This design was run with modified .lib files in place of the original ASAP7 PDK's. Gate delays, capacitances and power were changed (see the excerpt below), so these are not the results of the original ASAP7. The PDK's .lef, .gds and wire RC files are unchanged.

$ cat config.mk
export PLATFORM = asap7
export DESIGN_NAME = fd_de_pipe
export DESIGN_NICKNAME = d
export VERILOG_FILES = /design/src/rtl/fd_de_pipe.sv
export SDC_FILE = /design/constraint.sdc
export NUM_CORES = 1
export LEC_CHECK = 0
export BUFFER_PORTS_ARGS = -buffer_cell BUFx2_ASAP7_75t_R
export CORE_MARGIN = 2.5
export CORE_UTILIZATION = 55
export CORNER = WC
export CTS_CLUSTER_SIZE = 16
export DETAILED_ROUTE_END_ITERATION = 8
export GPL_TIMING_DRIVEN = 0
export PLACE_DENSITY = 0.82
export SYNTH_ARGS = -nofsm -noshare
export SYNTH_HDL_FRONTEND = slang
export SYNTH_SLANG_ARGS = --single-unit
export TNS_END_PERCENT = 50
export WC_NLDM_LIB_FILES = /design/modified/asap7sc7p5t_AO_RVT_SS_nldm_211120.lib /design/modified/asap7sc7p5t_INVBUF_RVT_SS_nldm_220122.lib /design/modified/asap7sc7p5t_OA_RVT_SS_nldm_211120.lib /design/modified/asap7sc7p5t_SIMPLE_RVT_SS_nldm_211120.lib /design/modified/asap7sc7p5t_SEQ_RVT_SS_nldm_220123.lib
$ cat constraint.sdc
# times in ps, capacitances in fF
create_clock -name clk -period 2950 [get_ports clk]
set_clock_uncertainty 10 [all_clocks]
set_input_delay 590 -clock clk [delete_from_list [all_inputs] [get_ports clk]]
set_output_delay 590 -clock clk [all_outputs]
set_load 2 [all_outputs]
$ cat src/rtl/fd_de_pipe.sv
// Front-end pipeline registers (PC, F/D, D/E) for the 5-stage MIPS core, plus a saturating stall counter.
// Latency: F_PC instruction reaches D_Instr after 1 cycle and E_Instr after 2; all outputs are registered.
// Backpressure: Stall freezes PC and F/D and loads a bubble (all zeros) into D/E; redirects wait for a non-stall cycle.
//
// Ports:
//   clk, reset             rising-edge clock, asynchronous active-high reset
//   Stall                  hazard-unit freeze request
//   F_Instr                instruction memory data for F_PC
//   D_Redirect, D_NPC      taken branch / jump from D and its target
//   D_RD1, D_RD2, D_Imm32  D-stage operands and extended immediate
//   D_WriteReg, D_RegWrite D-stage destination register and write enable
//   F_PC                   fetch address
//   D_Instr, D_PC          F/D register contents
//   E_*                    D/E register contents
//   StallCnt               stalled cycles since reset, saturating
module fd_de_pipe #(
    parameter logic [31:0] PC_RESET = 32'h0000_3000,
    parameter int          CNT_W    = 16
) (
    input  logic             clk,
    input  logic             reset,
    input  logic             Stall,
    input  logic [31:0]      F_Instr,
    input  logic             D_Redirect,
    input  logic [31:0]      D_NPC,
    input  logic [31:0]      D_RD1,
    input  logic [31:0]      D_RD2,
    input  logic [31:0]      D_Imm32,
    input  logic [4:0]       D_WriteReg,
    input  logic             D_RegWrite,
    output logic [31:0]      F_PC,
    output logic [31:0]      D_Instr,
    output logic [31:0]      D_PC,
    output logic [31:0]      E_Instr,
    output logic [31:0]      E_PC,
    output logic [31:0]      E_RD1,
    output logic [31:0]      E_RD2,
    output logic [31:0]      E_Imm32,
    output logic [4:0]       E_WriteReg,
    output logic             E_RegWrite,
    output logic [CNT_W-1:0] StallCnt
);

    // Redirect targets are forced word-aligned; PC+4 wraps naturally at 32 bits.
    logic [31:0] pc_next;
    always_comb begin
        pc_next = F_PC + 32'd4;
        if (D_Redirect)
            pc_next = {D_NPC[31:2], 2'b00};
    end

    // PC and F/D: held on stall. The delay-slot instruction already in F is
    // never flushed, so a redirect only changes what is fetched next.
    always_ff @(posedge clk or posedge reset) begin
        if (reset) begin
            F_PC    <= PC_RESET;
            D_Instr <= 32'd0;
            D_PC    <= 32'd0;
        end else if (!Stall) begin
            F_PC    <= pc_next;
            D_Instr <= F_Instr;
            D_PC    <= F_PC;
        end
    end

    // D/E: a stall inserts an all-zero bubble (sll $0,$0,0 with no write).
    // Writes targeting $0 are suppressed here so E never carries one.
    always_ff @(posedge clk or posedge reset) begin
        if (reset) begin
            E_Instr    <= 32'd0;
            E_PC       <= 32'd0;
            E_RD1      <= 32'd0;
            E_RD2      <= 32'd0;
            E_Imm32    <= 32'd0;
            E_WriteReg <= 5'd0;
            E_RegWrite <= 1'b0;
        end else if (Stall) begin
            E_Instr    <= 32'd0;
            E_PC       <= 32'd0;
            E_RD1      <= 32'd0;
            E_RD2      <= 32'd0;
            E_Imm32    <= 32'd0;
            E_WriteReg <= 5'd0;
            E_RegWrite <= 1'b0;
        end else begin
            E_Instr    <= D_Instr;
            E_PC       <= D_PC;
            E_RD1      <= D_RD1;
            E_RD2      <= D_RD2;
            E_Imm32    <= D_Imm32;
            E_WriteReg <= D_WriteReg;
            E_RegWrite <= D_RegWrite && (D_WriteReg != 5'd0);
        end
    end

    // Stall-cycle counter sticks at all-ones rather than wrapping.
    always_ff @(posedge clk or posedge reset) begin
        if (reset)
            StallCnt <= '0;
        else if (Stall && (StallCnt != {CNT_W{1'b1}}))
            StallCnt <= StallCnt + CNT_W'(1);
    end

endmodule

$ cat asap7_excerpts/config.mk
# From asap7/config.mk (excerpt)
# The design's config.mk overrides what is set with ?=.
export DONT_USE_CELLS          = *x1p*_ASAP7* *xp*_ASAP7*
export DONT_USE_CELLS          += SDF* ICG*
export PLACE_DENSITY ?= 0.60
export MIN_ROUTING_LAYER       ?= M2
export MIN_CLK_ROUTING_LAYER   ?= M4
export MAX_ROUTING_LAYER       ?= M7
$ cat asap7_excerpts/tech.lef
# From asap7/lef/asap7_tech_1x_201209.lef (excerpt)
LAYER M1
  TYPE ROUTING ;
  DIRECTION VERTICAL ;
  PITCH 0.036 ;
  WIDTH 0.018 ;
END M1
LAYER M2
  TYPE ROUTING ;
  DIRECTION HORIZONTAL ;
  WIDTH 0.018 ;
  PITCH 0.045 0.036 ;
END M2
LAYER M3
  TYPE ROUTING ;
  DIRECTION VERTICAL ;
  PITCH 0.036 ;
  WIDTH 0.018 ;
END M3
LAYER M4
  TYPE ROUTING ;
  DIRECTION HORIZONTAL ;
  PITCH 0.048 ;
  WIDTH 0.024 ;
END M4
LAYER M5
  TYPE ROUTING ;
  DIRECTION VERTICAL ;
  PITCH 0.048 ;
  WIDTH 0.024 ;
END M5
LAYER M6
  TYPE ROUTING ;
  DIRECTION HORIZONTAL ;
  PITCH 0.064 ;
  WIDTH 0.032 ;
END M6
LAYER M7
  TYPE ROUTING ;
  DIRECTION VERTICAL ;
  PITCH 0.064 ;
  WIDTH 0.032 ;
  TYPE ROUTING ;
  DIRECTION VERTICAL ;
END M7
# From asap7/lef/asap7sc7p5t_28_R_1x_220121a.lef (excerpt)
SITE asap7sc7p5t
  CLASS CORE ;
  SIZE 0.054 BY 0.270 ;
END asap7sc7p5t
$ cat asap7_excerpts/setRC.tcl
# From asap7/setRC.tcl (excerpt)
# kohm/um and fF/um, for estimates until the routed wires are extracted.
set_layer_rc -layer M2 -resistance 4.62311E-02 -capacitance 1.84542E-01
set_layer_rc -layer M3 -resistance 3.63251E-02 -capacitance 1.53955E-01
set_layer_rc -layer M4 -resistance 2.03083E-02 -capacitance 1.89434E-01
set_layer_rc -layer M5 -resistance 1.93005E-02 -capacitance 1.71593E-01
set_layer_rc -layer M6 -resistance 1.18619E-02 -capacitance 1.76146E-01
set_layer_rc -layer M7 -resistance 1.25311E-02 -capacitance 1.47030E-01
set_wire_rc -signal -resistance 3.23151E-02 -capacitance 1.73323E-01
set_wire_rc -clock -resistance 5.13971E-02 -capacitance 1.44549E-01
$ cat asap7_excerpts/modified/cells.lib
/* modified .lib: these are not the original PDK's values */
/* An excerpt, not the whole library; the values are the modified ones that the flow read. Cells:
   for some kinds of gate, the type with the most instances after synthesis of run 1. Some cells of
   the worst setup path after layout of run 1 are included. Some of that path's arcs have their
   delay table, with only the index points near the path's slews and loads. Further tables are
   examples, with their first few index points only. All files have the units and conditions of the
   first. Other cells, attributes and tables are omitted. */
/* /design/modified/asap7sc7p5t_AO_RVT_SS_nldm_211120.lib (modified) */
library (asap7sc7p5t_AO_RVT_SS_nldm_211120) {
  delay_model : table_lookup;
  capacitive_load_unit (1,ff);
  leakage_power_unit : "1pW";
  time_unit : "1ps";
  voltage_unit : "1V";
  nom_voltage : 0.63;
  lu_table_template (delay_template_7x7_x1) {
    variable_1 : input_net_transition;
    variable_2 : total_output_net_capacitance;
  }
  cell (AO21x1_ASAP7_75t_R) {
    area : 0.08748;
    leakage_power () {
      value : 2967.76;
    }
    pin (Y) {
      direction : output;
      function : "(A1 * A2) + (B)";
      timing () {
        related_pin : "A1";
        timing_sense : positive_unate;
        timing_type : combinational;
        cell_rise (delay_template_7x7_x1) {
          index_1 ("5, 10, 20");
          index_2 ("0.72, 1.44, 2.88");
          values ( \
            "31.3989, 38.0804, 50.3903", \
            "33.0057, 39.6911, 51.9992", \
            "36.1134, 42.7552, 55.0674" \
          );
        }
      }
    }
    pin (A1) {
      direction : input;
      capacitance : 0.380734;
      rise_capacitance : 0.380734;
      fall_capacitance : 0.375224;
    }
    pin (A2) {
      direction : input;
      capacitance : 0.390906;
      rise_capacitance : 0.39073;
      fall_capacitance : 0.390906;
    }
    pin (B) {
      direction : input;
      capacitance : 0.391564;
      rise_capacitance : 0.388752;
      fall_capacitance : 0.391564;
    }
  }
}
/* /design/modified/asap7sc7p5t_INVBUF_RVT_SS_nldm_220122.lib (modified) */
library (asap7sc7p5t_INVBUF_RVT_SS_nldm_211120) {
  lu_table_template (delay_template_7x7_x1) {
    variable_1 : input_net_transition;
    variable_2 : total_output_net_capacitance;
  }
  power_lut_template (power_template_7x7_x1) {
    variable_1 : input_transition_time;
    variable_2 : total_output_net_capacitance;
  }
  cell (BUFx2_ASAP7_75t_R) {
    area : 0.0729;
    leakage_power () {
      value : 2187.64;
    }
    pin (Y) {
      direction : output;
      function : "A";
      timing () {
        related_pin : "A";
        timing_sense : positive_unate;
        timing_type : combinational;
        cell_rise (delay_template_7x7_x1) {
          index_1 ("40, 80");
          index_2 ("2.88, 5.76");
          values ( \
            "40.3161, 49.6074", \
            "50.243, 59.6561" \
          );
        }
      }
    }
    pin (A) {
      direction : input;
      capacitance : 0.49637;
      rise_capacitance : 0.49637;
      fall_capacitance : 0.496248;
    }
  }
  cell (INVx1_ASAP7_75t_R) {
    area : 0.04374;
    leakage_power () {
      value : 982.95;
    }
    pin (Y) {
      direction : output;
      function : "!A";
      timing () {
        related_pin : "A";
        timing_sense : negative_unate;
        timing_type : combinational;
        cell_rise (delay_template_7x7_x1) {
          index_1 ("40, 80, 160");
          index_2 ("1.44, 2.88, 5.76");
          values ( \
            "32.9962, 45.3941, 68.0766", \
            "44.2818, 61.4065, 86.7624", \
            "58.869, 82.797, 118.352" \
          );
        }
      }
      internal_power () {
        related_pin : "A";
        rise_power (power_template_7x7_x1) {
          index_1 ("5, 10, 20");
          index_2 ("0.72, 1.44, 2.88");
          values ( \
            "0.0949196, 0.0963849, 0.0974266", \
            "0.0922062, 0.0942948, 0.0955227", \
            "0.0890971, 0.0905411, 0.0920799" \
          );
        }
      }
    }
    pin (A) {
      direction : input;
      capacitance : 0.491951;
      rise_capacitance : 0.491951;
      fall_capacitance : 0.491395;
    }
  }
}
/* /design/modified/asap7sc7p5t_OA_RVT_SS_nldm_211120.lib (modified) */
library (asap7sc7p5t_OA_RVT_SS_nldm_211120) {
  lu_table_template (delay_template_7x7_x1) {
    variable_1 : input_net_transition;
    variable_2 : total_output_net_capacitance;
  }
  cell (OA21x2_ASAP7_75t_R) {
    area : 0.10206;
    leakage_power () {
      value : 3993.09;
    }
    pin (Y) {
      direction : output;
      function : "(A1 * B) + (A2 * B)";
      timing () {
        related_pin : "A1";
        timing_sense : positive_unate;
        timing_type : combinational;
        cell_rise (delay_template_7x7_x1) {
          index_1 ("5, 10");
          index_2 ("1.44, 2.88");
          values ( \
            "30.4993, 36.3595", \
            "32.0457, 37.914" \
          );
        }
      }
    }
    pin (A1) {
      direction : input;
      capacitance : 0.543785;
      rise_capacitance : 0.538831;
      fall_capacitance : 0.543785;
    }
    pin (A2) {
      direction : input;
      capacitance : 0.575499;
      rise_capacitance : 0.575499;
      fall_capacitance : 0.574674;
    }
    pin (B) {
      direction : input;
      capacitance : 0.563504;
      rise_capacitance : 0.563504;
      fall_capacitance : 0.55708;
    }
  }
}
/* /design/modified/asap7sc7p5t_SIMPLE_RVT_SS_nldm_211120.lib (modified) */
library (asap7sc7p5t_SIMPLE_RVT_SS_nldm_211120) {
  lu_table_template (delay_template_7x7_x1) {
    variable_1 : input_net_transition;
    variable_2 : total_output_net_capacitance;
  }
  power_lut_template (power_template_7x7_x1) {
    variable_1 : input_transition_time;
    variable_2 : total_output_net_capacitance;
  }
  cell (AND2x2_ASAP7_75t_R) {
    area : 0.08748;
    leakage_power () {
      value : 5510.64;
    }
    pin (Y) {
      direction : output;
      function : "(A * B)";
      timing () {
        related_pin : "A";
        timing_sense : positive_unate;
        timing_type : combinational;
        cell_rise (delay_template_7x7_x1) {
          index_1 ("5, 10");
          index_2 ("1.44, 2.88, 5.76");
          values ( \
            "42.7807, 51.3587, 66.4672", \
            "44.9365, 53.5103, 68.6293" \
          );
        }
      }
      internal_power () {
        related_pin : "B";
        rise_power (power_template_7x7_x1) {
          index_1 ("5, 10, 20");
          index_2 ("1.44, 2.88, 5.76");
          values ( \
            "0.124963, 0.130408, 0.135244", \
            "0.123435, 0.128519, 0.133487", \
            "0.120239, 0.124948, 0.129639" \
          );
        }
      }
    }
    pin (A) {
      direction : input;
      capacitance : 0.357997;
      rise_capacitance : 0.357997;
      fall_capacitance : 0.349723;
    }
    pin (B) {
      direction : input;
      capacitance : 0.39231;
      rise_capacitance : 0.39191;
      fall_capacitance : 0.39231;
    }
  }
  cell (NAND2x1_ASAP7_75t_R) {
    area : 0.08748;
    leakage_power () {
      value : 1427.86;
    }
    pin (Y) {
      direction : output;
      function : "(!A) + (!B)";
      timing () {
        related_pin : "A";
        timing_sense : negative_unate;
        timing_type : combinational;
        cell_rise (delay_template_7x7_x1) {
          index_1 ("5, 10, 20");
          index_2 ("0.72, 1.44");
          values ( \
            "14.4924, 19.0877", \
            "16.0842, 20.719", \
            "19.5093, 24.116" \
          );
        }
      }
    }
    pin (A) {
      direction : input;
      capacitance : 0.869405;
      rise_capacitance : 0.869405;
      fall_capacitance : 0.838875;
    }
    pin (B) {
      direction : input;
      capacitance : 0.868977;
      rise_capacitance : 0.868891;
      fall_capacitance : 0.868977;
    }
  }
  cell (NOR2x1_ASAP7_75t_R) {
    area : 0.08748;
    leakage_power () {
      value : 2285.78;
    }
    pin (Y) {
      direction : output;
      function : "(!A * !B)";
      timing () {
        related_pin : "A";
        timing_sense : negative_unate;
        timing_type : combinational;
        cell_rise (delay_template_7x7_x1) {
          index_1 ("5, 10, 20");
          index_2 ("0.72, 1.44, 2.88");
          values ( \
            "16.4547, 21.9419, 32.7963", \
            "18.3806, 23.9085, 34.8075", \
            "21.7146, 27.2837, 38.2491" \
          );
        }
      }
    }
    pin (A) {
      direction : input;
      capacitance : 1.06243;
      rise_capacitance : 1.03179;
      fall_capacitance : 1.06243;
    }
    pin (B) {
      direction : input;
      capacitance : 1.07989;
      rise_capacitance : 1.07989;
      fall_capacitance : 1.07794;
    }
  }
  cell (OR3x1_ASAP7_75t_R) {
    area : 0.08748;
    leakage_power () {
      value : 1406.04;
    }
    pin (Y) {
      direction : output;
      function : "(A) + (B) + (C)";
      timing () {
        related_pin : "A";
        timing_sense : positive_unate;
        timing_type : combinational;
        cell_rise (delay_template_7x7_x1) {
          index_1 ("5, 10, 20");
          index_2 ("0.72, 1.44");
          values ( \
            "27.5286, 34.5026", \
            "30.0243, 37.0326", \
            "35.0013, 41.9724" \
          );
        }
      }
    }
    pin (A) {
      direction : input;
      capacitance : 0.411884;
      rise_capacitance : 0.411884;
      fall_capacitance : 0.411329;
    }
    pin (B) {
      direction : input;
      capacitance : 0.383177;
      rise_capacitance : 0.378232;
      fall_capacitance : 0.383177;
    }
    pin (C) {
      direction : input;
      capacitance : 0.383568;
      rise_capacitance : 0.376868;
      fall_capacitance : 0.383568;
    }
  }
  cell (TIEHIx1_ASAP7_75t_R) {
    area : 0.04374;
    leakage_power () {
      value : 1.32037;
    }
    pin (H) {
      direction : output;
      function : "1";
    }
  }
  cell (XNOR2x2_ASAP7_75t_R) {
    area : 0.16038;
    leakage_power () {
      value : 3935.95;
    }
    pin (Y) {
      direction : output;
      function : "(A * B) + (!A * !B)";
      timing () {
        related_pin : "A";
        timing_sense : positive_unate;
        timing_type : combinational;
        when : "B";
        cell_rise (delay_template_7x7_x1) {
          index_1 ("5, 10");
          index_2 ("1.44, 2.88");
          values ( \
            "35.1262, 41.6088", \
            "36.584, 43.0688" \
          );
        }
      }
    }
    pin (A) {
      direction : input;
      capacitance : 0.793928;
      rise_capacitance : 0.793212;
      fall_capacitance : 0.793928;
    }
    pin (B) {
      direction : input;
      capacitance : 0.755736;
      rise_capacitance : 0.755736;
      fall_capacitance : 0.68081;
    }
  }
}
/* /design/modified/asap7sc7p5t_SEQ_RVT_SS_nldm_220123.lib (modified) */
library (asap7sc7p5t_SEQ_RVT_SS_nldm_220123) {
  lu_table_template (delay_template_7x7) {
    variable_1 : input_net_transition;
    variable_2 : total_output_net_capacitance;
  }
  power_lut_template (passive_power_template_7x1) {
    variable_1 : input_transition_time;
  }
  cell (DFFASRHQNx1_ASAP7_75t_R) {
    area : 0.37908;
    leakage_power () {
      value : 8449.26;
    }
    pin (QN) {
      direction : output;
      function : "IQN";
      timing () {
        related_pin : "CLK";
        timing_sense : non_unate;
        timing_type : rising_edge;
        cell_fall (delay_template_7x7) {
          index_1 ("20, 40");
          index_2 ("2.88, 5.76");
          values ( \
            "105.056, 124.779", \
            "111.693, 131.403" \
          );
        }
      }
    }
    pin (CLK) {
      direction : input;
      capacitance : 0.355865;
      rise_capacitance : 0.355865;
      fall_capacitance : 0.355385;
      internal_power () {
        when : "(!D * !RESETN * !SETN * !QN)";
        rise_power (passive_power_template_7x1) {
          index_1 ("5, 10, 20");
          values ( \
            "0.218636, 0.217017, 0.214452" \
          );
        }
      }
    }
    pin (D) {
      direction : input;
      capacitance : 0.432805;
      rise_capacitance : 0.432805;
      fall_capacitance : 0.427788;
    }
    pin (RESETN) {
      direction : input;
      capacitance : 0.5773;
      rise_capacitance : 0.5773;
      fall_capacitance : 0.574874;
    }
    pin (SETN) {
      direction : input;
      capacitance : 0.841656;
      rise_capacitance : 0.841656;
      fall_capacitance : 0.841238;
    }
    ff (IQN,IQNN) {
      clear : "!SETN";
      clocked_on : "CLK";
      next_state : "!D";
      preset : "!RESETN";
    }
  }
}
# results with the modified .lib
# == Cells and area after synthesis of run 1, for the excerpt's cell types ==
# synth_cell_usage
lib_cell,n,total_area_um2
INVx1,280,12.247
DFFASRHQNx1,273,103.489
AND2x2,143,12.510
BUFx2,104,7.582
NOR2x1,68,5.949
AO21x1,48,4.199
NAND2x1,36,3.149
OA21x2,34,3.470
OR3x1,30,2.624
XNOR2x2,6,0.962
TIEHIx1,1,0.044
other types (20),121,14.084
all cells,1144,170.309

# == Cell delays on the worst setup path of the routed design of run 1 ==
# Extracted parasitics: loads include the wires, and delays are computed at the effective capacitance, not at the whole load.
# layout_launch
kind,register -> output
launch_clk_at_ps,142.3
# layout_path_arcs
lib_cell,pins,edges,input_wire_delay_ps,in_slew_ps,load_cap_fF,arc_delay_ps,t_out_ps
DFFASRHQNx1,CLK to QN,rise to fall,0.0,22.9,4.23,115.1,257.4
INVx1,A to Y,fall to rise,0.3,72.6,2.76,57.0,314.8
BUFx2,A to Y,rise to rise,0.3,70.0,2.99,47.9,362.9
# layout_capture
arrival_ps,363.6
t_required_ps,2350.0
slack_ps,1986.4

# results with the modified .lib
==> qor_table.md, run 1 <==
| Stage | Quantity | Reported |
| --- | --- | --- |
| clock tree | Cts hold-fix bufs | 0 |
| global routing | Global Route M3 Usage | 21.09% |
| setup path | Critical-path cell list | INVx1, BUFx2 |
| logic synthesis | Compound-cell area share of the yosys netlist | 8.801% |
| floorplanning | Die X | 22.60 um |
| detailed routing | Remaining antenna violation count | 0 |
| setup path | Setup crit start kind | flop |
| floorplanning | Area of the die | 510.6 um2 |
| clock tree | Number of buffers inserted by post-CTS setup repair | 0 |
| timing | Setup repair after global routing missed its margin | false |
| floorplanning | Vertical die dimension | 22.60 um |
| global routing | Global-route wire length before repair | 6989 um |
| global routing | M2 track demand over resource | 20.11% |
| timing | Final period demand of the worst path | 963.7 ps |
| clock tree | Clock buffer count from CTS | 30 |
| detailed routing | Iteration-0 DRC count of the detailed router | 321 |
| floorplanning | Initial core utilization | 56.16% |
| setup path | WP data arrival | 364 ps |
| timing | Final period utilization | 32.67% |
| pwr | Leakage power | 3.514 uW |
| floorplanning | Number of standard-cell rows in the floorplan | 64 |
| min path | Hold Path Cell Cnt | 1 |
| logic synthesis | Mapped Area | 170.3 um2 |
| logic synthesis | Combinational family with the most area after synthesis | simple AND/OR/NAND/NOR gates |
| timing | Number of pins exceeding their max-slew limit in the final report | 0 |
| detailed routing | Post-Route WL | 4887 um |
| clock tree | Worst-case clock buffer depth | 3 |
| placement | Buffers on Ports | 439 |
| global routing | Global Route Usage Sum | 11.13% |
| clock tree | CTS tree | done |
| logic synthesis | Register bit total from synthesis | 273 |
| logic synthesis | Post-synthesis adder-cell area fraction | 0% |
| logic synthesis | Number of cells produced by synthesis | 1144 |
| floorplanning | Area of the core | 303.3 um2 |
| status | Status | finished, final reports clean |
| pwr | Power per cell area | 950.0 nW/um2 |
| global routing | Number of global-route vias before repair | 11.47k |
| clock tree | Root cell of the clock tree | BUFx4_ASAP7_75t_R |
| clock tree | Clock latency on the worst-skew pair | 142 ps |
| min path | Hold EP | E_Instr[7]$_DFF_PP0_ |
| clock tree | Clock-pin slew reported for the worst setup and hold paths after clock tree synthesis | 23 ps |
| floorplanning | Count of pins on the block boundary | 448 |
| cells and area | Most frequent cells in the layout | BUFx2_ASAP7_75t_R (543), INVx1_ASAP7_75t_R (284), DFFASRHQNx1_ASAP7_75t_R (273), TIEHIx1_ASAP7_75t_R (273), AND2x2_ASAP7_75t_R (143) |
| timing | Final TNS setup | 0 ps |
| detailed routing | Number of detailed-routing iterations run before antenna repair | 4 |
| cells and area | Area delta synth->final | 34.61% |
| placement | Gpl congestion | 0.5817 |
| setup path | Startpoint of the worst-slack reg-to-reg timing path | F_PC[2]$_DFFE_PP0N_ |
| setup path | Largest driver fanout on the critical path | 7 |
| setup path | Reg2Reg Depth | 7 |
| setup path | First element of the critical path | F_PC[2]$_DFFE_PP0N_ |
| logic synthesis | Share of synthesized cell area in and, or, nand and nor gates | 18.12% |
| logic synthesis | Xor/xnor share of the synthesized area | 0.5650% |
| min path | Class of the tightest hold or removal check | reg2reg |
| cells and area | # diodes | 0 |
| logic synthesis | Synth cell types | 31 |
| cells and area | Fraction of layout instances using a drive strength above 1 | 42.49% |
| cells and area | Final Non-Filler Cells | 2051 |
| global routing | M4 Usage GRT | 8.743% |
| pwr | Maximum vdd ir drop | 0.0003503 V |
| clock tree | Post-cts repair resize count | 0 |
| detailed routing | Number of vias per cell | 6.063 |
| detailed routing | Average wire per cell in the routed design | 2.383 um |
| logic synthesis | Yosys warning count | 1 |
| setup path | Kind of capture point of the worst setup path | primary output |
| placement | HPWL reported at the end of detailed placement | 4073 um |
| setup path | Reg-to-Reg End | F_PC[25]$_DFFE_PP0N_ |
| setup path | R2r setup slk | 2244 ps |
| clock tree | TritonCTS Sinks | 273 |
| run | Number of violations of the max-capacitance limit | 0 |
| global routing | Most congested layer reported by global routing | M3 |
| global routing | GR Overflow Total | 0 |
| placement | Post-Place Cells | 1995 |
| logic synthesis | Post-synthesis average cell area | 0.1489 um2 |
| timing | Final setup violation count | 0 |
| logic synthesis | Register area share after synthesis | 60.77% |
| clock tree | Maximum level of the CTS H-tree | 1 |
| timing | Max Fclk | 1.038 GHz |
| cells and area | Nets | 2069 |
| cells and area | Most common cell after layout, fill and taps aside | BUFx2_ASAP7_75t_R |
| setup path | Slowest cell on the critical path | DFFASRHQNx1_ASAP7_75t_R |
| detailed routing | Routed vias | 12.44k |
| setup path | Crit path kind | reg2out |
| setup path | Worst path max stage delay | 115 ps |
| pwr | Total power after layout | 217.8 uW |
| setup path | Critical path data required time | 2350 ps |
| cells and area | Fraction of the core area covered by cells at the end of the flow | 75.60% |
| timing | Measured slew at the worst slew-check pin | 123.4 ps |
| min path | Worst hold start | D_Instr[7]$_DFFE_PP0N_ |
| timing | Max-Slew Margin vs Limit | 61.45% |
| timing | Final hold vios | 0 |
| detailed routing | DRC viols | 0 |
| global routing | Maximum number of pins on one net before global-route repair | 39 |
area by class of cell:
type                       instances  area [um2]
tie                              278       12.16
clock inverter                     6      0.2916
tap                              128       3.732
multi-input combinational        484       46.82
sequential                       273       103.5
timing repair buffer             447       34.39
buffer                           105       7.669
inverter                         280       12.29
clock buffer                      50       8.413
fill                            1532       74.01
state kept, by name (all words and copies together), names as in the netlist, 16 cells and up:
register,cells
E_PC,31
E_Instr,32
E_RD1,32
F_PC,30
D_PC,30
StallCnt,16
E_RD2,32
D_Instr,32
E_Imm32,32
cells by family after synthesis:
kind of cell | after synthesis
AO/OA/AOI/OAI | 138
XOR/XNOR | 6
buffers and inverters | 385
flip-flops | 273
other | 2
AND/OR/NAND/NOR | 340
through the flow:
step	hold WS [ps]	worst slack, ps	instance area, um2
finish	61.71	1986	229.3
floorplan	65.80	695.1	182.4
detailed placement	69.62	1877	220.6
global route	61.58	1962	229.3
CTS	61.81	1979	229.3
global placement	69.13	200.5	218.1
power breakdown:
| part | internal [uW] | switching [uW] | leakage [uW] |
|---|---|---|---|
| clock network | 52.6 | 25.9 | 0.187 |
| logic | 27.5 | 23.7 | 2.00 |
| registers | 78.3 | 6.42 | 1.32 |
synthesized netlist by cell type:
| library cell | instances | share of area [%] |
|---|---|---|
| OAI22x1_ASAP7_75t_R | 2 | 0.17 |
| AOI21x1_ASAP7_75t_R | 8 | 0.55 |
| OA222x2_ASAP7_75t_R | 3 | 0.31 |
| BUFx3_ASAP7_75t_R | 1 | 0.051 |
| AO22x1_ASAP7_75t_R | 7 | 0.54 |
| DFFASRHQNx1_ASAP7_75t_R | 273 | 61 |
| OAI21x1_ASAP7_75t_R | 13 | 0.89 |
| OR3x1_ASAP7_75t_R | 30 | 1.5 |
| AND3x1_ASAP7_75t_R | 16 | 0.82 |
| NOR2x1_ASAP7_75t_R | 68 | 3.5 |
| OR4x1_ASAP7_75t_R | 21 | 1.3 |
| INVx1_ASAP7_75t_R | 280 | 7.2 |
| AO32x1_ASAP7_75t_R | 3 | 0.21 |
| AOI211x1_ASAP7_75t_R | 1 | 0.10 |
| OA22x2_ASAP7_75t_R | 8 | 0.68 |
| AOI22x1_ASAP7_75t_R | 1 | 0.086 |
| TIELOx1_ASAP7_75t_R | 1 | 0.026 |
| NAND2x1_ASAP7_75t_R | 36 | 1.8 |
| XNOR2x2_ASAP7_75t_R | 6 | 0.57 |
| NOR3x1_ASAP7_75t_R | 1 | 0.094 |
| OA21x2_ASAP7_75t_R | 34 | 2.0 |
| AO221x1_ASAP7_75t_R | 1 | 0.086 |
| OR2x2_ASAP7_75t_R | 10 | 0.51 |
| BUFx2_ASAP7_75t_R | 104 | 4.5 |
| NAND3x1_ASAP7_75t_R | 7 | 0.66 |
| OA211x2_ASAP7_75t_R | 8 | 0.55 |
| TIEHIx1_ASAP7_75t_R | 1 | 0.026 |
| OR5x1_ASAP7_75t_R | 8 | 0.55 |
| AO21x1_ASAP7_75t_R | 48 | 2.5 |
| AND2x2_ASAP7_75t_R | 143 | 7.3 |
| OA31x2_ASAP7_75t_R | 1 | 0.13 |
worst max-delay path by stage:
stage               slack, ps  cells after the start                       end
floorplan                 695                      1      F_PC[12]$_DFFE_PP1N_
global placement          200                      2      F_PC[12]$_DFFE_PP1N_
detailed placement       1877                      6  StallCnt[14]$_DFFE_PP0P_
CTS                      1979                      2                   F_PC[2]
global route             1962                      2                   F_PC[2]
finish                   1986                      2                   F_PC[2]
per-layer routing:
metal  vias up  part of all wire, %  wire length [um]
M7           -                    0                 0
M6           0                0.061                 3
M5           6                  9.2               448
M4         284                   19               925
M3        1050                   44              2144
M2        6494                   28              1365
M1        4602                    -                 -
critical path, delay by kind of cell, from the launching register on:
family	cells	cell delay, ps
flip-flops	1	115
buffers and inverters	2	105
Note: power is estimated with default switching activity, not from simulation.
==> inputs of run 2 (changes only) <==
CORE_UTILIZATION = 47   (was 55)
PLACE_DENSITY = 0.74   (was 0.82)
clock period = 820 ps   (was 2950 ps; I/O delays follow)
# results with the modified .lib
==> qor_table.md, run 2 (synthesis gave the netlist of run 1 again) <==
| Stage | Quantity | Reported |
| --- | --- | --- |
| pwr | Leakage power | 3.491 uW |
| cells and area | Area delta synth->final | 34.24% |
| cells and area | # diodes | 0 |
| placement | Gpl congestion | 0.5611 |
| pwr | Internal cell power | 565.7 uW |
| clock tree | CTS tree | done |
| detailed routing | DRC viols | 0 |
| placement | HPWL reported at the end of detailed placement | 4029 um |
| global routing | Maximum number of pins on one net before global-route repair | 84 |
| clock tree | Maximum level of the CTS H-tree | 2 |
| timing | Number of pins exceeding their max-slew limit in the final report | 0 |
| timing | Max-Slew Margin vs Limit | 43.01% |
| pwr | Share of total power in the clock network | 36.4% |
| setup path | WP data arrival | 821 ps |
| floorplanning | Count of pins on the block boundary | 448 |
| detailed routing | Average wire per cell in the routed design | 2.397 um |
| clock tree | Clock buffer count from CTS | 34 |
| timing | Final period utilization | 86.97% |
| cells and area | Nets | 2068 |
| pwr | Power per cell area | 3376 nW/um2 |
| pwr | NetSw | 202.7 uW |
| clock tree | Root cell of the clock tree | BUFx4_ASAP7_75t_R |
| pwr | Maximum vdd ir drop | 0.001183 V |
| clock tree | Clock-pin slew reported for the worst setup and hold paths after clock tree synthesis | 19 ps |
| floorplanning | Area of the core | 353.1 um2 |
| clock tree | Cts hold-fix bufs | 0 |
| run | Number of violations of the max-capacitance limit | 0 |
| pwr | Switching part of the total | 26.26% |
| clock tree | Clock latency on the worst-skew pair | 129 ps |
| pwr | Combinational group share of total power | 23.9% |
| timing | Final setup violation count | 0 |
| floorplanning | Area of the die | 577.7 um2 |
| floorplanning | Vertical die dimension | 24.04 um |
| timing | Setup repair after global routing missed its margin | false |
| global routing | GR Overflow Total | 0 |
| global routing | Number of global-route vias before repair | 11.67k |
| min path | Class of the tightest hold or removal check | in2async |
| placement | DP Worst Slack | 119.0 ps |
| timing | PnR worst setup slack | 106.9 ps |
| global routing | Global-route wire length before repair | 7116 um |
| cells and area | Layout fillers | 1910 |
| setup path | Largest driver fanout on the critical path | 10 |
| cells and area | Most frequent cells in the layout | BUFx2_ASAP7_75t_R (543), INVx1_ASAP7_75t_R (288), DFFASRHQNx1_ASAP7_75t_R (273), TIEHIx1_ASAP7_75t_R (273), AND2x2_ASAP7_75t_R (143) |
| timing | Measured slew at the worst slew-check pin | 182.4 ps |
| floorplanning | Number of standard-cell rows in the floorplan | 69 |
| setup path | Crit path kind | reg2reg |
| setup path | Setup crit start kind | flop |
| timing | Max Fclk | 1.402 GHz |
| detailed routing | Remaining antenna violation count | 0 |
| detailed routing | Iteration-0 DRC count of the detailed router | 224 |
| clock tree | Number of buffers inserted by post-CTS setup repair | 0 |
| placement | Buffers on Ports | 439 |
| setup path | Kind of capture point of the worst setup path | flop |
| timing | Final period demand of the worst path | 713.1 ps |
| detailed routing | Post-Route WL | 4937 um |
| timing | Final hold vios | 0 |
| timing | Worst hold slack after final layout | 48.05 ps |
| floorplanning | Die X | 24.04 um |
| cells and area | Finished layout cell area | 228.6 um2 |
| cells and area | Final Non-Filler Cells | 2060 |
| clock tree | Post-cts repair resize count | 0 |
| pwr | Total power after layout | 772.0 uW |
| pwr | Share of total power in sequential cells | 39.7% |
| cells and area | Fraction of layout instances using a drive strength above 1 | 42.25% |
| clock tree | Worst-case clock buffer depth | 3 |
| status | Status | finished, final reports clean |
| placement | Post-Place Cells | 2000 |
| clock tree | TritonCTS Sinks | 273 |
| setup path | Critical path data required time | 928 ps |
| cells and area | Most common cell after layout, fill and taps aside | BUFx2_ASAP7_75t_R |
| detailed routing | Routed vias | 12.41k |
| detailed routing | Number of detailed-routing iterations run before antenna repair | 4 |
| placement | Cell area after placement | 219.9 um2 |
| detailed routing | Number of vias per cell | 6.022 |
| floorplanning | Initial core utilization | 48.23% |
| global routing | Global Route Usage Sum | 9.968% |
## run 2: cell count changes in the layout (fill, tap and decap cells not counted), sizes merged
| cell | before | now |
|---|---|---|
| INV | 286 | 290 |
| BUF | 602 | 597 |
## run 2: path summary, 6_finish.rpt
kind / start / end / slack [ps] / cells after the start
max in group asynchronous: reset / E_Instr[31]$_DFF_PP0_ / 560 / 4
max: F_PC[2]$_DFFE_PP0N_ / F_PC[25]$_DFFE_PP0N_ / 107 / 7
max reg2reg: F_PC[2]$_DFFE_PP0N_ / F_PC[25]$_DFFE_PP0N_ / 107 / 7
min reg2reg: D_Instr[25]$_DFFE_PP0N_ / E_Instr[25]$_DFF_PP0_ / 65 / 1
min: reset / E_Imm32[12]$_DFF_PP0_ / 48 / 2
min in group clk: D_NPC[15] / F_PC[15]$_DFFE_PP0N_ / 64 / 3
## run 2: area by class of cell
| type | instances | area (um2) | area share, % |
|---|---|---|---|
| clock inverter | 10 | 0.4957 | 0.2168 |
| tie | 278 | 12.16 | 5.319 |
| multi-input combinational | 484 | 46.82 | 20.48 |
| tap | 138 | 4.024 | 1.760 |
| clock buffer | 50 | 8.267 | 3.616 |
| sequential | 273 | 103.5 | 45.27 |
| inverter | 280 | 12.39 | 5.421 |
| buffer | 105 | 7.669 | 3.354 |
| timing repair buffer | 442 | 33.32 | 14.57 |
## run 2: per-stage QoR
step,utilization (%),TNS (ps)
3_3_place_gp,61.86,-238.3
2_1_floorplan,-,0
5_1_grt,64.75,0
6_report,64.75,0
3_5_place_dp,62.27,0
4_1_cts,64.75,0
## run 2: layer usage
metal	share of wire, %	up-vias	routed length [um]	track usage (%)
M1	-	4600	-	-
M2	31	6555	1516	18.46
M3	43	941	2141	18.43
M4	17	301	854	7.825
M5	8.6	8	425	4.938
M6	0	0	0	0
M7	0	-	0	0
## run 2: worst max-delay path, cell delays in order (launching register included)
cell and delay (ps):
DFFASRHQNx1_ASAP7_75t_R 117, OR5x1_ASAP7_75t_R 141, OR4x1_ASAP7_75t_R 107, BUFx3_ASAP7_75t_R 47, OR4x1_ASAP7_75t_R 111, OR4x1_ASAP7_75t_R 94, AND3x1_ASAP7_75t_R 44, BUFx2_ASAP7_75t_R 28
## run 2: power groups by stage
stage / clock (uW) / sequential [uW] / combinational, uW
after global placement: 0 / 312 / 183
after detailed placement: 0 / 311 / 186
after CTS: 285 / 306 / 187
final: 281 / 306 / 185
after global routing: 296 / 309 / 195
after floorplan: 0 / 308 / 115
==> inputs of run 3 (changes only) <==
CORE_MARGIN = 3   (was 2.5)
CORE_UTILIZATION = 52   (was 47)
PLACE_DENSITY = 0.78   (was 0.74)
SLEW_MARGIN = 20   (was not set)
clock period = 675 ps   (was 820 ps; I/O delays follow)
# results with the modified .lib
==> qor_table.md, run 3 (synthesis gave the netlist of run 1 again) <==
| Stage | Quantity | Reported |
| --- | --- | --- |
| status | Status | finished, final reports clean |
| detailed routing | Routed vias | 12.46k |
| floorplanning | Initial core utilization | 52.99% |
| placement | Buffers on Ports | 439 |
| clock tree | Clock-pin slew reported for the worst setup and hold paths after clock tree synthesis | 22 ps |
| global routing | Global-route wire length before repair | 7330 um |
| detailed routing | DRC viols | 0 |
| timing | Final hold vios | 0 |
| detailed routing | Post-Route WL | 5126 um |
| timing | Max-Slew Margin vs Limit | 56.07% |
| setup path | Kind of capture point of the worst setup path | flop |
| clock tree | Clock buffer count from CTS | 30 |
| detailed routing | Remaining antenna violation count | 0 |
| detailed routing | M2 Wirelength | 1576 um |
| timing | Final setup violation count | 0 |
| setup path | Critical path data required time | 796 ps |
| clock tree | CTS tree | done |
| cells and area | Fraction of layout instances using a drive strength above 1 | 42.26% |
| clock tree | Root cell of the clock tree | BUFx4_ASAP7_75t_R |
| cells and area | Nets | 2075 |
| floorplanning | Vertical die dimension | 24.10 um |
| detailed routing | Number of vias per cell | 6.054 |
| setup path | Crit path kind | reg2reg |
| setup path | WP data arrival | 791 ps |
| detailed routing | Number of detailed-routing iterations run before antenna repair | 4 |
| timing | Setup repair after global routing missed its margin | true |
| min path | Class of the tightest hold or removal check | in2reg |
| cells and area | # diodes | 0 |
| floorplanning | Count of pins on the block boundary | 448 |
| clock tree | TritonCTS Sinks | 273 |
| floorplanning | Area of the die | 580.7 um2 |
| timing | Final TNS setup | 0 ps |
| pwr | Maximum vdd ir drop | 0.001336 V |
| detailed routing | Length of routed M3 wiring | 2237 um |
| detailed routing | Average wire per cell in the routed design | 2.491 um |
| cells and area | Most common cell after layout, fill and taps aside | BUFx2_ASAP7_75t_R |
| global routing | Maximum number of pins on one net before global-route repair | 91 |
| placement | HPWL reported at the end of detailed placement | 4244 um |
| timing | Number of pins exceeding their max-slew limit in the final report | 0 |
| timing | Final period utilization | 99.19% |
| placement | Gpl congestion | 0.6075 |
| detailed routing | Iteration-0 DRC count of the detailed router | 316 |
| floorplanning | Number of standard-cell rows in the floorplan | 66 |
| global routing | Number of global-route vias before repair | 11.61k |
| floorplanning | Die X | 24.10 um |
| cells and area | Fraction of the core area covered by cells at the end of the flow | 70.99% |
| timing | Max Fclk | 1.494 GHz |
| clock tree | Clock latency on the worst-skew pair | 143 ps |
| cells and area | Most frequent cells in the layout | BUFx2_ASAP7_75t_R (541), INVx1_ASAP7_75t_R (290), DFFASRHQNx1_ASAP7_75t_R (273), TIEHIx1_ASAP7_75t_R (273), AND2x2_ASAP7_75t_R (143) |
| global routing | Global Route Usage Sum | 10.25% |
| timing | Final period demand of the worst path | 669.5 ps |
| detailed routing | M4 Routed Length | 880 um |
| cells and area | Layout fillers | 1740 |
| setup path | Setup crit start kind | flop |
| timing | Measured slew at the worst slew-check pin | 140.6 ps |
| global routing | GR Overflow Total | 0 |
| clock tree | Maximum level of the CTS H-tree | 1 |
| setup path | Largest driver fanout on the critical path | 6 |
| floorplanning | Area of the core | 321.4 um2 |
| cells and area | Area delta synth->final | 33.97% |
| pwr | Leakage power | 3.488 uW |
| clock tree | Worst-case clock buffer depth | 3 |
| run | Number of violations of the max-capacitance limit | 0 |
| pwr | Power per cell area | 3944 nW/um2 |
[run 3: power by group]
part           leakage, uW  switching, uW  internal (uW)
Sequential            1.32           27.5            342
Clock                0.157            111            190
Combinational         2.01            105            120
Total                 3.49            244            652
[run 3: per-stage QoR]
stage                     power (uW)  instances  hold WS [ps]  cell area [um2]  setup WS, ps
after floorplan                512.6       1420         65.80            182.4         25.88
after global placement         600.1       1991         69.16            218.3        -58.69
after detailed placement       604.8       1994         69.85            219.7        -26.31
after CTS                      904.7       2053         13.12            227.7        -1.342
after global routing           931.2       2058         8.868            228.2        -10.18
final                          899.8       2058         19.50            228.2         5.475
[run 3: worst paths after layout]
kind	startpoint	to	slack, ps	depth (start not counted)
setup / recovery	F_PC[3]$_DFFE_PP0N_	F_PC[26]$_DFFE_PP0N_	5	7
hold / removal	D_NPC[15]	F_PC[15]$_DFFE_PP0N_	20	3
min in group asynchronous	reset	E_RD1[5]$_DFF_PP0_	29	3
hold reg to reg	D_Instr[26]$_DFFE_PP0N_	E_Instr[26]$_DFF_PP0_	60	1
max in group asynchronous	reset	F_PC[12]$_DFFE_PP1N_	419	5
setup reg to reg	F_PC[3]$_DFFE_PP0N_	F_PC[26]$_DFFE_PP0N_	5	7
[run 3: critical path: stages (launching register included)]
cell and delay (ps):
DFFASRHQNx1_ASAP7_75t_R 95, OR5x1_ASAP7_75t_R 139, OR4x1_ASAP7_75t_R 108, BUFx3_ASAP7_75t_R 40, OR4x1_ASAP7_75t_R 99, BUFx3_ASAP7_75t_R 40
OR4x1_ASAP7_75t_R 81, AND3x1_ASAP7_75t_R 45
[run 3: timing repair]
item                                   in CTS  in global routing
hold buffers                                1                  0
setup buffers                               6                  5
resized for setup                           0                  2
endpoints found under the hold margin      14                  0
setup endpoints to repair                   4                  4
pin swaps                                   4                  9
[run 3: per-layer routing]
| metal | share of wire, % | vias to the layer above | global-route usage [%] |
|---|---|---|---|
| M1 | - | 4611 | - |
| M2 | 31 | 6552 | 19.48 |
| M3 | 44 | 996 | 19.43 |
| M4 | 17 | 300 | 7.463 |
| M5 | 8.4 | 0 | 4.413 |
| M6 | 0 | 0 | 0 |
| M7 | 0 | - | 0 |
[run 3: cell type report]
class | instances | area, um2 | share of cell area, %
Timing Repair Buffer | 454 | 34.35 | 15.06
Buffer | 104 | 7.625 | 3.342
Multi-Input combinational cell | 484 | 46.82 | 20.52
Tap cell | 132 | 3.849 | 1.687
Inverter | 280 | 12.42 | 5.444
Clock inverter | 12 | 0.5832 | 0.2556
Sequential cell | 273 | 103.5 | 45.36
Tie cell | 278 | 12.16 | 5.329
Clock buffer | 41 | 6.867 | 3.010
